`src/rtl/legv8_ctrl_pkg.sv`:
```
// legv8_ctrl_pkg: shared encodings for the multi-cycle LEGv8 controller
package legv8_ctrl_pkg;
  localparam logic [2:0] S_FETCH  = 3'b000;
  localparam logic [2:0] S_DECODE = 3'b001;
  localparam logic [2:0] S_EXEC   = 3'b010;
  localparam logic [2:0] S_MEM    = 3'b011;
  localparam logic [2:0] S_WB     = 3'b100;
  localparam logic [2:0] S_TRAP   = 3'b101;
  typedef enum logic [3:0] {
    C_R, C_RS, C_I, C_IS, C_LOAD, C_STORE, C_CBZ, C_CBNZ, C_BCOND, C_B, C_BL
  } inst_class_e;
  localparam logic [10:0] OP_ADD   = 11'b10001011000;
  localparam logic [10:0] OP_SUB   = 11'b11001011000;
  localparam logic [10:0] OP_AND   = 11'b10001010000;
  localparam logic [10:0] OP_ORR   = 11'b10101010000;
  localparam logic [10:0] OP_LDUR  = 11'b11111000010;
  localparam logic [10:0] OP_STUR  = 11'b11111000000;
  localparam logic [9:0]  OP_ADDI  = 10'b1001000100;
  localparam logic [9:0]  OP_SUBI  = 10'b1101000100;
  localparam logic [7:0]  OP_CBZ   = 8'b10110100;
  localparam logic [7:0]  OP_CBNZ  = 8'b10110101;
  localparam logic [7:0]  OP_BCOND = 8'b01010100;
  localparam logic [5:0]  OP_B     = 6'b000101;
  localparam logic [5:0]  OP_BL    = 6'b100101;
  localparam logic [1:0] ALU_ADD = 2'b00;
  localparam logic [1:0] ALU_CB  = 2'b01;
  localparam logic [1:0] ALU_R   = 2'b10;
  localparam logic [2:0] BR_NONE  = 3'b000;
  localparam logic [2:0] BR_B     = 3'b001;
  localparam logic [2:0] BR_CBZ   = 3'b010;
  localparam logic [2:0] BR_CBNZ  = 3'b011;
  localparam logic [2:0] BR_BCOND = 3'b100;
  localparam logic [2:0] BR_BL    = 3'b101;
  localparam logic [1:0] MTR_ALU = 2'b00;
  localparam logic [1:0] MTR_MEM = 2'b01;
  localparam logic [1:0] MTR_PC  = 2'b10;
  function automatic logic [2:0] branch_code(input inst_class_e c);
    return c == C_B ? BR_B : c == C_CBZ ? BR_CBZ : c == C_CBNZ ? BR_CBNZ :
           c == C_BCOND ? BR_BCOND : c == C_BL ? BR_BL : BR_NONE;
  endfunction
endpackage

```
`src/rtl/opcode_decode.sv`:
```
// opcode_decode: classify an 11-bit LEGv8 opcode and flag illegal ones
module opcode_decode
  import legv8_ctrl_pkg::*;
(
  input  logic [10:0] opcode,
  output inst_class_e cls,
  output logic        legal
);
  // Priority match; flag-setting forms get their own class so SregUp can be derived later
  always_comb begin
    cls = C_R;
    legal = 1'b1;
    if (opcode == OP_ADD || opcode == OP_AND || opcode == OP_ORR) cls = C_R;
    else if (opcode == OP_SUB) cls = C_RS;
    else if (opcode[10:1] == OP_ADDI) cls = C_I;
    else if (opcode[10:1] == OP_SUBI) cls = C_IS;
    else if (opcode == OP_LDUR) cls = C_LOAD;
    else if (opcode == OP_STUR) cls = C_STORE;
    else if (opcode[10:3] == OP_CBZ) cls = C_CBZ;
    else if (opcode[10:3] == OP_CBNZ) cls = C_CBNZ;
    else if (opcode[10:3] == OP_BCOND) cls = C_BCOND;
    else if (opcode[10:5] == OP_B) cls = C_B;
    else if (opcode[10:5] == OP_BL) cls = C_BL;
    else legal = 1'b0;
  end
endmodule

```
`src/rtl/multi_cycle_control.sv`:
```
// multi_cycle_control: Moore FSM sequencing a multi-cycle LEGv8 datapath
module multi_cycle_control
  import legv8_ctrl_pkg::*;
(
  input  logic        clk,
  input  logic        rst,
  input  logic [31:0] inst,
  input  logic        mem_ready,
  output logic        mem_req,
  output logic        mem_we,
  output logic        mem_sel,
  output logic        PCWrite,
  output logic        IRWrite,
  output logic        RegWrite,
  output logic        Reg2Loc,
  output logic        WRegLoc,
  output logic        ALUSrc,
  output logic        SregUp,
  output logic [1:0]  ALUOp,
  output logic [2:0]  BranchOp,
  output logic [1:0]  MemtoReg,
  output logic        trap,
  output logic [2:0]  state
);
  logic [2:0] state_q, state_d;
  inst_class_e cls_q, dec_cls;
  logic dec_legal, unused_inst;
  logic is_r, is_i, is_sub, is_load, is_store, is_cb, is_bl, is_br;
  logic f, e, m, w;
  opcode_decode u_dec (.opcode(inst[31:21]), .cls(dec_cls), .legal(dec_legal));
  assign unused_inst = ^inst[20:0];
  assign is_r     = cls_q == C_R || cls_q == C_RS;
  assign is_i     = cls_q == C_I || cls_q == C_IS;
  assign is_sub   = cls_q == C_RS || cls_q == C_IS;
  assign is_load  = cls_q == C_LOAD;
  assign is_store = cls_q == C_STORE;
  assign is_cb    = cls_q == C_CBZ || cls_q == C_CBNZ;
  assign is_bl    = cls_q == C_BL;
  assign is_br    = is_cb || is_bl || cls_q == C_B || cls_q == C_BCOND;
  // Next-state selection; mem_ready only matters in the two request states
  always_comb begin
    state_d = S_FETCH;
    case (state_q)
      S_FETCH:  state_d = mem_ready ? S_DECODE : S_FETCH;
      S_DECODE: state_d = dec_legal ? S_EXEC : S_TRAP;
      S_EXEC:   state_d = (is_load || is_store) ? S_MEM : (is_br && !is_bl) ? S_FETCH : S_WB;
      S_MEM:    state_d = !mem_ready ? S_MEM : is_load ? S_WB : S_FETCH;
      S_WB:     state_d = S_FETCH;
      S_TRAP:   state_d = S_TRAP;
      default:  state_d = S_FETCH;
    endcase
  end
  // State and instruction class registers; class is captured only on a legal decode
  always_ff @(posedge clk) begin
    if (rst) begin
      state_q <= S_FETCH;
      cls_q <= C_R;
    end else begin
      state_q <= state_d;
      if (state_q == S_DECODE && dec_legal) cls_q <= dec_cls;
    end
  end
  assign f = !rst && state_q == S_FETCH;
  assign e = !rst && state_q == S_EXEC;
  assign m = !rst && state_q == S_MEM;
  assign w = !rst && state_q == S_WB;
  assign mem_req  = f | m;
  assign mem_sel  = m;
  assign mem_we   = m & is_store;
  assign IRWrite  = f & mem_ready;
  assign PCWrite  = (f & mem_ready) | (e & is_br);
  assign RegWrite = w;
  assign Reg2Loc  = e & (is_store | is_br);
  assign WRegLoc  = w & is_bl;
  assign ALUSrc   = e & (is_i | is_load | is_store);
  assign SregUp   = e & is_sub;
  assign ALUOp    = !e ? ALU_ADD : (is_r | is_i) ? ALU_R : is_cb ? ALU_CB : ALU_ADD;
  assign BranchOp = e ? branch_code(cls_q) : BR_NONE;
  assign MemtoReg = !w ? MTR_ALU : is_load ? MTR_MEM : is_bl ? MTR_PC : MTR_ALU;
  assign trap     = !rst && state_q == S_TRAP;
  assign state    = rst ? S_FETCH : state_q;
endmodule

```
`config.mk`:
```
export PLATFORM = ihp-sg13g2
export DESIGN_NAME = multi_cycle_control
export DESIGN_NICKNAME = d
export VERILOG_FILES = /design/src/rtl/legv8_ctrl_pkg.sv /design/src/rtl/opcode_decode.sv /design/src/rtl/multi_cycle_control.sv
export SDC_FILE = /design/constraint.sdc
export NUM_CORES = 1
export LEC_CHECK = 0
export ABC_AREA = 1
export BUFFER_PORTS_ARGS = -buffer_cell sg13g2_buf_2
export CORE_AREA = 18 18 81 84
export CTS_CLUSTER_DIAMETER = 60
export DETAILED_ROUTE_END_ITERATION = 10
export DIE_AREA = 0 0 99 102
export HOLD_SLACK_MARGIN = 0.05
export PLACE_DENSITY_LB_ADDON = 0.3
export SETUP_SLACK_MARGIN = 0.02
export SLEW_MARGIN = 20
export SYNTH_ARGS = -nofsm -noshare
export SYNTH_HDL_FRONTEND = slang
export SYNTH_SLANG_ARGS = --single-unit
export TNS_END_PERCENT = 5
```
`constraint.sdc`:
```
create_clock -name clk -period 2.3 [get_ports clk]
set_input_delay 0.115 -clock clk [delete_from_list [all_inputs] [get_ports clk]]
set_output_delay 0.115 -clock clk [all_outputs]
set_load 0.05 [all_outputs]
```
`ihp-sg13g2_excerpts/config.mk`:
```
# Some lines of ihp-sg13g2/config.mk
# A value set with ?= is a default, which the design's own settings replace.
export DONT_USE_CELLS += \
sg13g2_lgcp_1 \
sg13g2_sighold \
sg13g2_slgcp_1 \
sg13g2_dfrbp_2
export IO_PLACER_V ?= Metal2
export IO_PLACER_H ?= Metal3
export MIN_ROUTING_LAYER    ?= Metal2
export MAX_ROUTING_LAYER    ?= Metal5
```
`ihp-sg13g2_excerpts/tech.lef`:
```
# Some lines of ihp-sg13g2/lef/sg13g2_tech.lef
LAYER Metal1
  TYPE ROUTING ;
  DIRECTION HORIZONTAL ;
  PITCH 0.42 ;
  WIDTH 0.16 ;
END Metal1
LAYER Metal2
  TYPE ROUTING ;
  DIRECTION VERTICAL ;
  PITCH 0.48 ;
  WIDTH 0.20 ;
END Metal2
LAYER Metal3
  TYPE ROUTING ;
  DIRECTION HORIZONTAL ;
  PITCH 0.42 ;
  WIDTH 0.20 ;
END Metal3
LAYER Metal4
  TYPE ROUTING ;
  DIRECTION VERTICAL ;
  PITCH 0.48 ;
  WIDTH 0.20 ;
END Metal4
LAYER Metal5
  TYPE ROUTING ;
  DIRECTION HORIZONTAL ;
  PITCH 0.42 ;
  WIDTH 0.20 ;
END Metal5
# Some lines of ihp-sg13g2/lef/sg13g2_stdcell.lef
SITE CoreSite
  CLASS CORE ;
  SIZE 0.48 BY 3.78 ;
END CoreSite
```
`ihp-sg13g2_excerpts/setRC.tcl`:
```
# Some lines of ihp-sg13g2/setRC.tcl
# Resistance in kohm and capacitance in pF, per um of wire. Final timing uses extracted values instead.
set_layer_rc -layer Metal2 -resistance 2.53519E-03 -capacitance 1.69121E-04
set_layer_rc -layer Metal3 -resistance 1.54329E-03 -capacitance 1.82832E-04
set_layer_rc -layer Metal4 -resistance 6.31424E-04 -capacitance 1.66454E-04
set_layer_rc -layer Metal5 -resistance 6.84051E-04 -capacitance 8.57431E-05
set_wire_rc -signal -resistance 2.07259E-03 -capacitance 1.73072E-04
set_wire_rc -clock -resistance 2.48603E-03 -capacitance 1.44812E-04
```
`ihp-sg13g2_excerpts/cells.lib`:
```
/* Parts of the Liberty data used for synthesis and timing (excerpt, values as in the source).
   Cells: for some kinds of gate, the type with the most total area after synthesis (run 1). Some
   cells of the worst setup path after synthesis (run 1) are included. Some of that path's arcs have
   their delay table, with only the index points near the path's slews and loads. Further tables are
   examples, with their first few index points only. Everything else is left out. */
/* ihp-sg13g2/lib/sg13g2_stdcell_typ_1p20V_25C.lib */
library (sg13g2_stdcell_typ_1p20V_25C) {
  delay_model : table_lookup;
  capacitive_load_unit (1,pf);
  leakage_power_unit : "1pW";
  time_unit : "1ns";
  voltage_unit : "1V";
  nom_temperature : 25;
  nom_voltage : 1.2;
  operating_conditions (sg13g2_stdcell_typ_1p20V_25C) {
    process : 1;
    temperature : 25;
    voltage : 1.2;
  }
  lu_table_template (TIMING_DELAY_7x7ds1) {
    variable_1 : input_net_transition;
    variable_2 : total_output_net_capacitance;
  }
  power_lut_template (passive_POWER_7x1ds1) {
    variable_1 : input_transition_time;
  }
  cell (sg13g2_a21oi_1) {
    area : 9.072;
    cell_leakage_power : 114.477;
    pin (Y) {
      direction : "output";
      function : "!((A1*A2)+B1)";
    }
    pin (A1) {
      direction : "input";
      capacitance : 0.00301392;
    }
    pin (A2) {
      direction : "input";
      capacitance : 0.00304949;
    }
    pin (B1) {
      direction : "input";
      capacitance : 0.00287829;
    }
  }
  cell (sg13g2_buf_1) {
    area : 7.2576;
    pin (X) {
      direction : "output";
      function : "A";
      timing () {
        related_pin : "A";
        timing_sense : positive_unate;
        timing_type : combinational;
        cell_rise (TIMING_DELAY_7x7ds1) {
          index_1 ("0.3294, 0.6408, 1.263");
          index_2 ("0.039, 0.0648");
          values ( \
            "0.246186, 0.317797", \
            "0.292117, 0.363637", \
            "0.358203, 0.429152" \
          );
        }
      }
    }
    pin (A) {
      direction : "input";
      capacitance : 0.00226339;
    }
  }
  cell (sg13g2_dfrbpq_1) {
    area : 48.9888;
    cell_leakage_power : 510.516;
    pin (Q) {
      direction : "output";
      function : "IQ";
      timing () {
        related_pin : "CLK";
        timing_sense : non_unate;
        timing_type : rising_edge;
        cell_rise (TIMING_DELAY_7x7ds1) {
          index_1 ("0.0186, 0.0966");
          index_2 ("0.001, 0.0234, 0.039");
          values ( \
            "0.156312, 0.221556, 0.264872", \
            "0.193883, 0.259702, 0.303134" \
          );
        }
      }
    }
    pin (CLK) {
      direction : "input";
      capacitance : 0.00276968;
      internal_power () {
        rise_power (passive_POWER_7x1ds1) {
          index_1 ("0.0186, 0.0966");
          values ( \
            "0.0110468, 0.0106605" \
          );
        }
      }
    }
    pin (D) {
      direction : "input";
      capacitance : 0.00141962;
    }
    pin (RESET_B) {
      direction : "input";
      capacitance : 0.00508666;
    }
    ff (IQ,IQN) {
      clear : "RESET_B'";
      clocked_on : "CLK";
      next_state : "D";
    }
  }
  cell (sg13g2_inv_1) {
    area : 5.4432;
    cell_leakage_power : 63.0032;
    pin (Y) {
      direction : "output";
      function : "!(A)";
      timing () {
        related_pin : "A";
        timing_sense : negative_unate;
        timing_type : combinational;
        cell_fall (TIMING_DELAY_7x7ds1) {
          index_1 ("0.0186, 0.0966");
          index_2 ("0.001, 0.0234");
          values ( \
            "0.0198838, 0.0721482", \
            "0.0396842, 0.11785" \
          );
        }
      }
    }
    pin (A) {
      direction : "input";
      capacitance : 0.00286745;
    }
  }
  cell (sg13g2_nand2_2) {
    area : 10.8864;
    cell_leakage_power : 160.595;
    pin (Y) {
      direction : "output";
      function : "!(A*B)";
    }
    pin (A) {
      direction : "input";
      capacitance : 0.00559162;
    }
    pin (B) {
      direction : "input";
      capacitance : 0.00571313;
    }
  }
  cell (sg13g2_nand3_1) {
    area : 9.072;
    pin (Y) {
      direction : "output";
      function : "!(A*B*C)";
      timing () {
        related_pin : "A";
        timing_sense : negative_unate;
        timing_type : combinational;
        cell_fall (TIMING_DELAY_7x7ds1) {
          index_1 ("0.174, 0.3294, 0.6408, 1.263");
          index_2 ("0.001, 0.0234, 0.039");
          values ( \
            "0.0856332, 0.252329, 0.347774", \
            "0.108146, 0.311207, 0.416124", \
            "0.140848, 0.401689, 0.527262", \
            "0.187646, 0.531913, 0.692326" \
          );
        }
      }
    }
    pin (A) {
      direction : "input";
      capacitance : 0.00287977;
    }
    pin (B) {
      direction : "input";
      capacitance : 0.00300949;
    }
    pin (C) {
      direction : "input";
      capacitance : 0.00297917;
    }
  }
  cell (sg13g2_nor2_2) {
    area : 10.8864;
    cell_leakage_power : 165.861;
    pin (Y) {
      direction : "output";
      function : "!(A+B)";
    }
    pin (A) {
      direction : "input";
      capacitance : 0.00580332;
    }
    pin (B) {
      direction : "input";
      capacitance : 0.00560432;
    }
  }
  cell (sg13g2_nor3_1) {
    area : 9.072;
    pin (Y) {
      direction : "output";
      function : "!(A+B+C)";
      timing () {
        related_pin : "C";
        timing_sense : negative_unate;
        timing_type : combinational;
        cell_rise (TIMING_DELAY_7x7ds1) {
          index_1 ("0.0186, 0.0966, 0.174");
          index_2 ("0.039, 0.0648");
          values ( \
            "0.392517, 0.618077", \
            "0.42247, 0.648649", \
            "0.452484, 0.678887" \
          );
        }
      }
    }
    pin (A) {
      direction : "input";
      capacitance : 0.00301098;
    }
    pin (B) {
      direction : "input";
      capacitance : 0.00302226;
    }
    pin (C) {
      direction : "input";
      capacitance : 0.00289876;
    }
  }
}
```
======== Use of the excerpt's cells after synthesis (run 1) ========
cells by type
  cell type         number  area (um2)
  dfrbpq_1          7       342.9
  nand2_2           17      185.1
  nor2_2            15      163.3
  nand3_1           14      127.0
  inv_1             15      81.6
  nor3_1            9       81.6
  a21oi_1           8       72.6
  buf_1             2       14.5
  other types (16)  58      542.5
  all cells         145     1611.1

======== Worst setup path after synthesis (run 1), arc by arc ========
OpenSTA, ideal clock, no wires.
launch
  kind .................................... flip-flop to output port
  clock arrival at the launching flip-flop .. 0.0000 ns
arc by arc
  cell type  arc     transitions  slew at the input (ns)  fanout  load capacitance (pF)  cell delay (ns)  arrival at the output (ns)
  dfrbpq_1   CLK->Q  rise->rise   0.0000                  4       0.0174                 0.1950           0.1950
  inv_1      A->Y    rise->fall   0.0801                  4       0.0120                 0.0714           0.2664
  nor2_1     B->Y    fall->rise   0.0536                  3       0.0555                 0.3686           0.6349
  nand3_1    A->Y    rise->fall   0.4648                  3       0.0085                 0.1983           0.8333
  nor3_1     C->Y    fall->rise   0.1615                  2       0.0523                 0.5642           1.3975
  buf_1      A->X    rise->rise   0.6720                  1       0.0500                 0.3259           1.7234
at the end point
  data arrival time ....................... 1.7234 ns
  data required time ...................... 2.1850 ns
  slack ................................... 0.4616 ns

==> impl_metrics.toml, run 1 <==
[run_status]
status = "completed"

[yosys]
ys_seq_area_share_pct = 21.3
synth_top_area_share_pct = 21.3
synthCells = 145
ys_top_cells_by_area = "dfrbpq_1, nand2_2, nor2_2"
synth_seq_cells = 7
syn_area_mm2 = 0.00161
avgSynthCellArea_um2 = 11.1
yosys_warnings = 1
synth_cell_type_count = 24
yosys.area.top_type = "dfrbpq_1"

[worst_setup_path]
crit_chain = "inv_2 -> nor3_2 -> nand2_2 -> nor2_1 -> nor2_1 -> a21oi_1 -> buf_2"
path_class = "flop to primary output"
start_kind = "flop"
cp-end-kind = "primary output"
cp_slowest_cell = "dfrbpq_1"
required_ns = 2.18
path_max_fanout = 6
cp.arrival_ns = 1.15
slowest_delay_ns = 0.21
crit_top_cell = "nor2_1"
cp-startpoint = "state_q[1]$_SDFF_PP0_"
path_buf_inv = 2
r2r-start = "cls_q[2]$_SDFFE_PP0P_"
crit_family = "simple AND/OR/NAND/NOR gates"

[detailed_routing]
drc_errors = 0
routed_via_density = 5.44
wl_um = 3420
vias = 1017
first_pass_iters = 4
ant_nets = 0
routedWlPerCell_um = 18.3
initialDrtViolationCount = 30

[power]
fin_total_pwr_mw = 0.320
pwr_density_cell_mw_per_mm2 = 162
p_leak_nw = 132
peakVddDrop_v = 0.00178

[timing]
finalCritPeriodShare_pct = 55.0
clock.fmax_mhz = 791
fin_tns_setup_ns = 0
hold_viol_final = 0
setup_viol = 0
finalCriticalPeriod_ns = 1.26
slew_headroom_pct = 94.2
rsz0062_at_grt = "false"
skew_ns = 0.00271
drv_fanout = 0
worst_slew_pin_slew_ns = 0.147
drv_slew = 0

[layout]
final_cell_mix = "buf_2, nand2_2, inv_1"
final_common_cell = "buf_2"
diodes = 0
finalNetCount = 223
final_layout_size_suffix_gt1_share_pct = 46.0
final_cell_count_no_fill = 187
fin_util_pct = 49.4
area_growth_pct = 23.0

[clock_network]
hold_buffers = 0
cts_buffers = 3
cts_tree = "done"
clk_pin_slew_ns = 0.05
clk-insertion-delay-late_ns = 0.15
cts_max_path_buffers = 2
root_buffer = "buf_2"
cts_setup_buffers = 0
cts.repair.resized = 0
cts_sinks = 7
ctsHtreeMaxLevel = 1

[placement]
portBuffers = 34
hpwlAfterDp_um = 2950
gp_congestion = 0.522
dp.cells = 183

[global_routing]
gr-usage-metal2_pct = 12.6
use_metal4_pct = 0
grtUsageTotal_pct = 4.89
grt_start_max_net_pins = 9
metal3_usage_pct = 7.43
antenna_found_initial = 0
overflow = 0
grt_pass1_wl_um = 5700
grt_pass1_vias = 1059
busiest_layer = "Metal2"

[floorplan]
io_pins = 56
core_area_mm2 = 0.00401
dieWidth_um = 99
rows = 17
start_util_pct = 40.2
nWellTaps = 0
chipHeight_um = 102
dieArea_mm2 = 0.0101

[hold_path]
min_path_type = "input pin to flop"
min_from = "rst"

[run]
maxCapViolCount = 0
layout make-up:
cell class | count | area, um2
Multi-Input combinational cell | 112 | 1100
Clock inverter | 1 | 5.44
Inverter | 23 | 151
Clock buffer | 3 | 27.2
Sequential cell | 7 | 343
Tie cell | 7 | 50.8
Timing Repair Buffer | 34 | 308
Fill cell | 274 | 2030
where the power goes:
group          internal (mW)  switching, mW
Sequential             0.172        0.00345
Combinational         0.0274         0.0610
Clock                 0.0271         0.0292
synth_stat cells:
cell type / n
nor3_2: 6
o21ai_1: 3
inv_1: 15
and3_1: 1
nand3_1: 14
nand2_2: 17
nand2b_2: 1
nand4_1: 1
inv_4: 3
buf_1: 2
nor2_1: 14
a21oi_1: 8
nor3_1: 9
nor2_2: 15
nor2b_2: 2
a22oi_1: 1
and2_1: 3
inv_2: 5
nand3b_1: 1
tiehi: 1
nand2_1: 12
nor4_1: 1
nand2b_1: 3
dfrbpq_1: 7
metal layers:
layer	routed length, um	up-vias
Metal1	-	543
Metal2	1720	455
Metal3	1630	19
Metal4	82	0
Metal5	0	-
through the flow:
stage	setup WS [ns]	hold WS, ns	area [um2]
floorplan	0.462	0.282	1650
detailed placement	1.22	0.334	1950
global placement	1.24	0.329	1950
CTS	1.03	0.294	1980
finish	1.04	0.294	1980
global route	0.919	0.302	1980
cells by family (layout without fill, tap and decap cells):
| family | after synthesis | in the layout | share of synthesized area, % |
|---|---|---|---|
| flip-flops | 7 | 7 | 21.3 |
| AND/OR/NAND/NOR | 100 | 100 | 61.2 |
| AO/OA/AOI/OAI | 12 | 12 | 6.87 |
| buffers and inverters | 25 | 61 | 10.2 |
| other | 1 | 7 | 0.450 |
sequential cells by signal, summed over array words and instances (netlist names):
signal / count
state_q: 3
cls_q: 4
worst reg2reg max path, stage delays in order (launching register included):
cell	delay (ns)
dfrbpq_1	0.22
inv_1	0.08
nor2_2	0.08
nand2_1	0.12
inv_1	0.07
a22oi_1	0.08
inv_1	0.05
nor3_1	0.04
a21oi_1	0.08
final timing paths:
path | slack, ns | cells after the start | end
worst max-delay path | 1.04 | 7 | BranchOp[0]
worst min-delay path | 0.29 | 4 | cls_q[0]$_SDFFE_PP0P_
worst max register to register | 1.35 | 8 | state_q[0]$_SDFF_PP0_
worst min register to register | 0.35 | 2 | cls_q[2]$_SDFFE_PP0P_
Power figures use the tool's default switching activity.
==> inputs of run 2 (changes only) <==
clock period = 1.1 ns   (was 2.3 ns; I/O delays follow)
==> run 2 against run 1 <==
The run now ends with negative setup slack unresolved. Hold slack lost 0.036 ns. Via count grew 7.1%. Routed wire length grew 6.9%. Core utilization grew 6.2 points. Final cell count grew 5.3%. Non-clock buffer count grew 10. Sequential cell count is the same. Setup slack lost 1.0 ns. Critical path depth is the same. Critical path type unchanged. Critical endpoint is now ALUSrc. Largest power group unchanged.
==> impl_metrics.toml, run 2 (synthesis results as in run 1) <==
[run_status]
status = "complete, but fails checks"
failed_checks = "negative setup slack"

[floorplan]
chipHeight_um = 102
start_util_pct = 40.2
dieArea_mm2 = 0.0101
io_pins = 56
core_area_mm2 = 0.00401
rows = 17
nWellTaps = 0
dieWidth_um = 99

[timing]
hold_ws_ns = 0.258
drv_fanout = 0
skew_ns = 0.00467
clock.fmax_mhz = 903
rsz0062_at_grt = "true"
fin_tns_setup_ns = -0.00796
finalCriticalPeriod_ns = 1.11
finalCritPeriodShare_pct = 101
hold_viol_final = 0
worst_slew_pin_slew_ns = 0.174
setup_viol = 1
drv_slew = 0
setup_slack_ns = -0.00796
slew_headroom_pct = 93.1

[detailed_routing]
ant_nets = 0
routedWlPerCell_um = 18.6
routed_via_density = 5.53
vias = 1089
initialDrtViolationCount = 51
wl_um = 3660
first_pass_iters = 4
drc_errors = 0

[global_routing]
grtUsageTotal_pct = 4.84
overflow = 0
antenna_found_initial = 0
grt_pass1_wl_um = 5670
grt_pass1_vias = 1032
grt_start_max_net_pins = 9

[hold_path]
min_path_type = "input pin to flop"
worst_hold_path.num_cells = 4
min_from = "mem_ready"
min_to = "state_q[1]$_SDFF_PP0_"

[placement]
portBuffers = 34
hpwlAfterDp_um = 2940
dp.cells = 184
gp_congestion = 0.531
placedInstanceArea_mm2 = 0.00198
place_ws_ns = 0.130

[worst_setup_path]
path_class = "flop to primary output"
path_max_fanout = 4
reg2reg_depth = 8
r2r_end = "cls_q[2]$_SDFFE_PP0P_"
cp-end-kind = "primary output"
r2r_slack_ns = 0.15
r2r-start = "state_q[0]$_SDFF_PP0_"
required_ns = 1.04
cp.arrival_ns = 1.05
start_kind = "flop"

[power]
p_leak_nw = 121
peakVddDrop_v = 0.00306
pwr_density_cell_mw_per_mm2 = 306
fin_total_pwr_mw = 0.683

[clock_network]
clk_pin_slew_ns = 0.04
cts_max_path_buffers = 2
root_buffer = "buf_2"
clk-insertion-delay-late_ns = 0.15
cts_tree = "done"
hold_buffers = 0
cts_sinks = 7
ctsHtreeMaxLevel = 1
cts_buffers = 3

[layout]
fin_util_pct = 55.7
multi_input_area_mm2 = 0.00114
design_area_mm2 = 0.00223
regMostFlops = "cls_q"
diodes = 0
top_regs = "cls_q (4), state_q (3)"
final_common_cell = "buf_2"
final_layout_size_suffix_gt1_share_pct = 53.3
fillers = 256
final_cell_mix = "buf_2, nor2_2, nand2_2"
finalNetCount = 233
regArea_um2 = 352
area_growth_pct = 38.5
largest_reg_flops = 4
final_cell_count_no_fill = 197

[run]
maxCapViolCount = 0
run 2: worst max path at each step:
stage	startpoint	end	slack [ns]	cells past startpoint
2_1_floorplan	state_q[2]$_SDFF_PP0_	MemtoReg[1]	-0.21	5
3_3_place_gp	state_q[1]$_SDFF_PP0_	ALUSrc	0.14	7
3_5_place_dp	state_q[1]$_SDFF_PP0_	BranchOp[0]	0.13	7
4_1_cts	state_q[2]$_SDFF_PP0_	MemtoReg[1]	0.004	5
5_1_grt	state_q[1]$_SDFF_PP0_	ALUSrc	-0.08	7
6_report	state_q[1]$_SDFF_PP0_	ALUSrc	-0.008	7
run 2: what timing repair did:
| item | CTS | global route |
|---|---|---|
| pin swaps | 1 | 8 |
| resized for setup | 6 | 27 |
| endpoints found under the setup margin | 9 | 12 |
| endpoints found under the hold margin | 0 | 0 |
| setup buffers | 1 | 8 |
run 2: cell type report:
cell class / count / area share (%)
Timing Repair Buffer: 44 / 21.5
Multi-Input combinational cell: 112 / 51.3
Clock inverter: 1 / 0.244
Sequential cell: 7 / 15.8
Tie cell: 7 / 2.28
Inverter: 23 / 7.64
Clock buffer: 3 / 1.22
run 2: report_power, final:
part	internal [mW]	total, mW	switching [mW]
Sequential	0.362	0.372	0.00950
Clock	0.0565	0.114	0.0576
Combinational	0.0626	0.197	0.135
Total	0.481	0.683	0.202
run 2: layer usage:
layer / part of all wire (%) / vias up / track usage, % / wire length, um
Metal1: - / 566 / - / -
Metal2: 51 / 498 / 12.5 / 1850
Metal3: 47 / 25 / 7.40 / 1710
Metal4: 2.8 / 0 / 0 / 101
Metal5: 0 / - / 0 / 0
run 2: critical path, cell delays in order, from the launching register on:
cell and delay (ns):
dfrbpq_2 0.21, inv_4 0.03, nor3_2 0.12, nand2_2 0.11, nor3_2 0.14, nand2_1 0.08
o21ai_1 0.06, buf_4 0.15
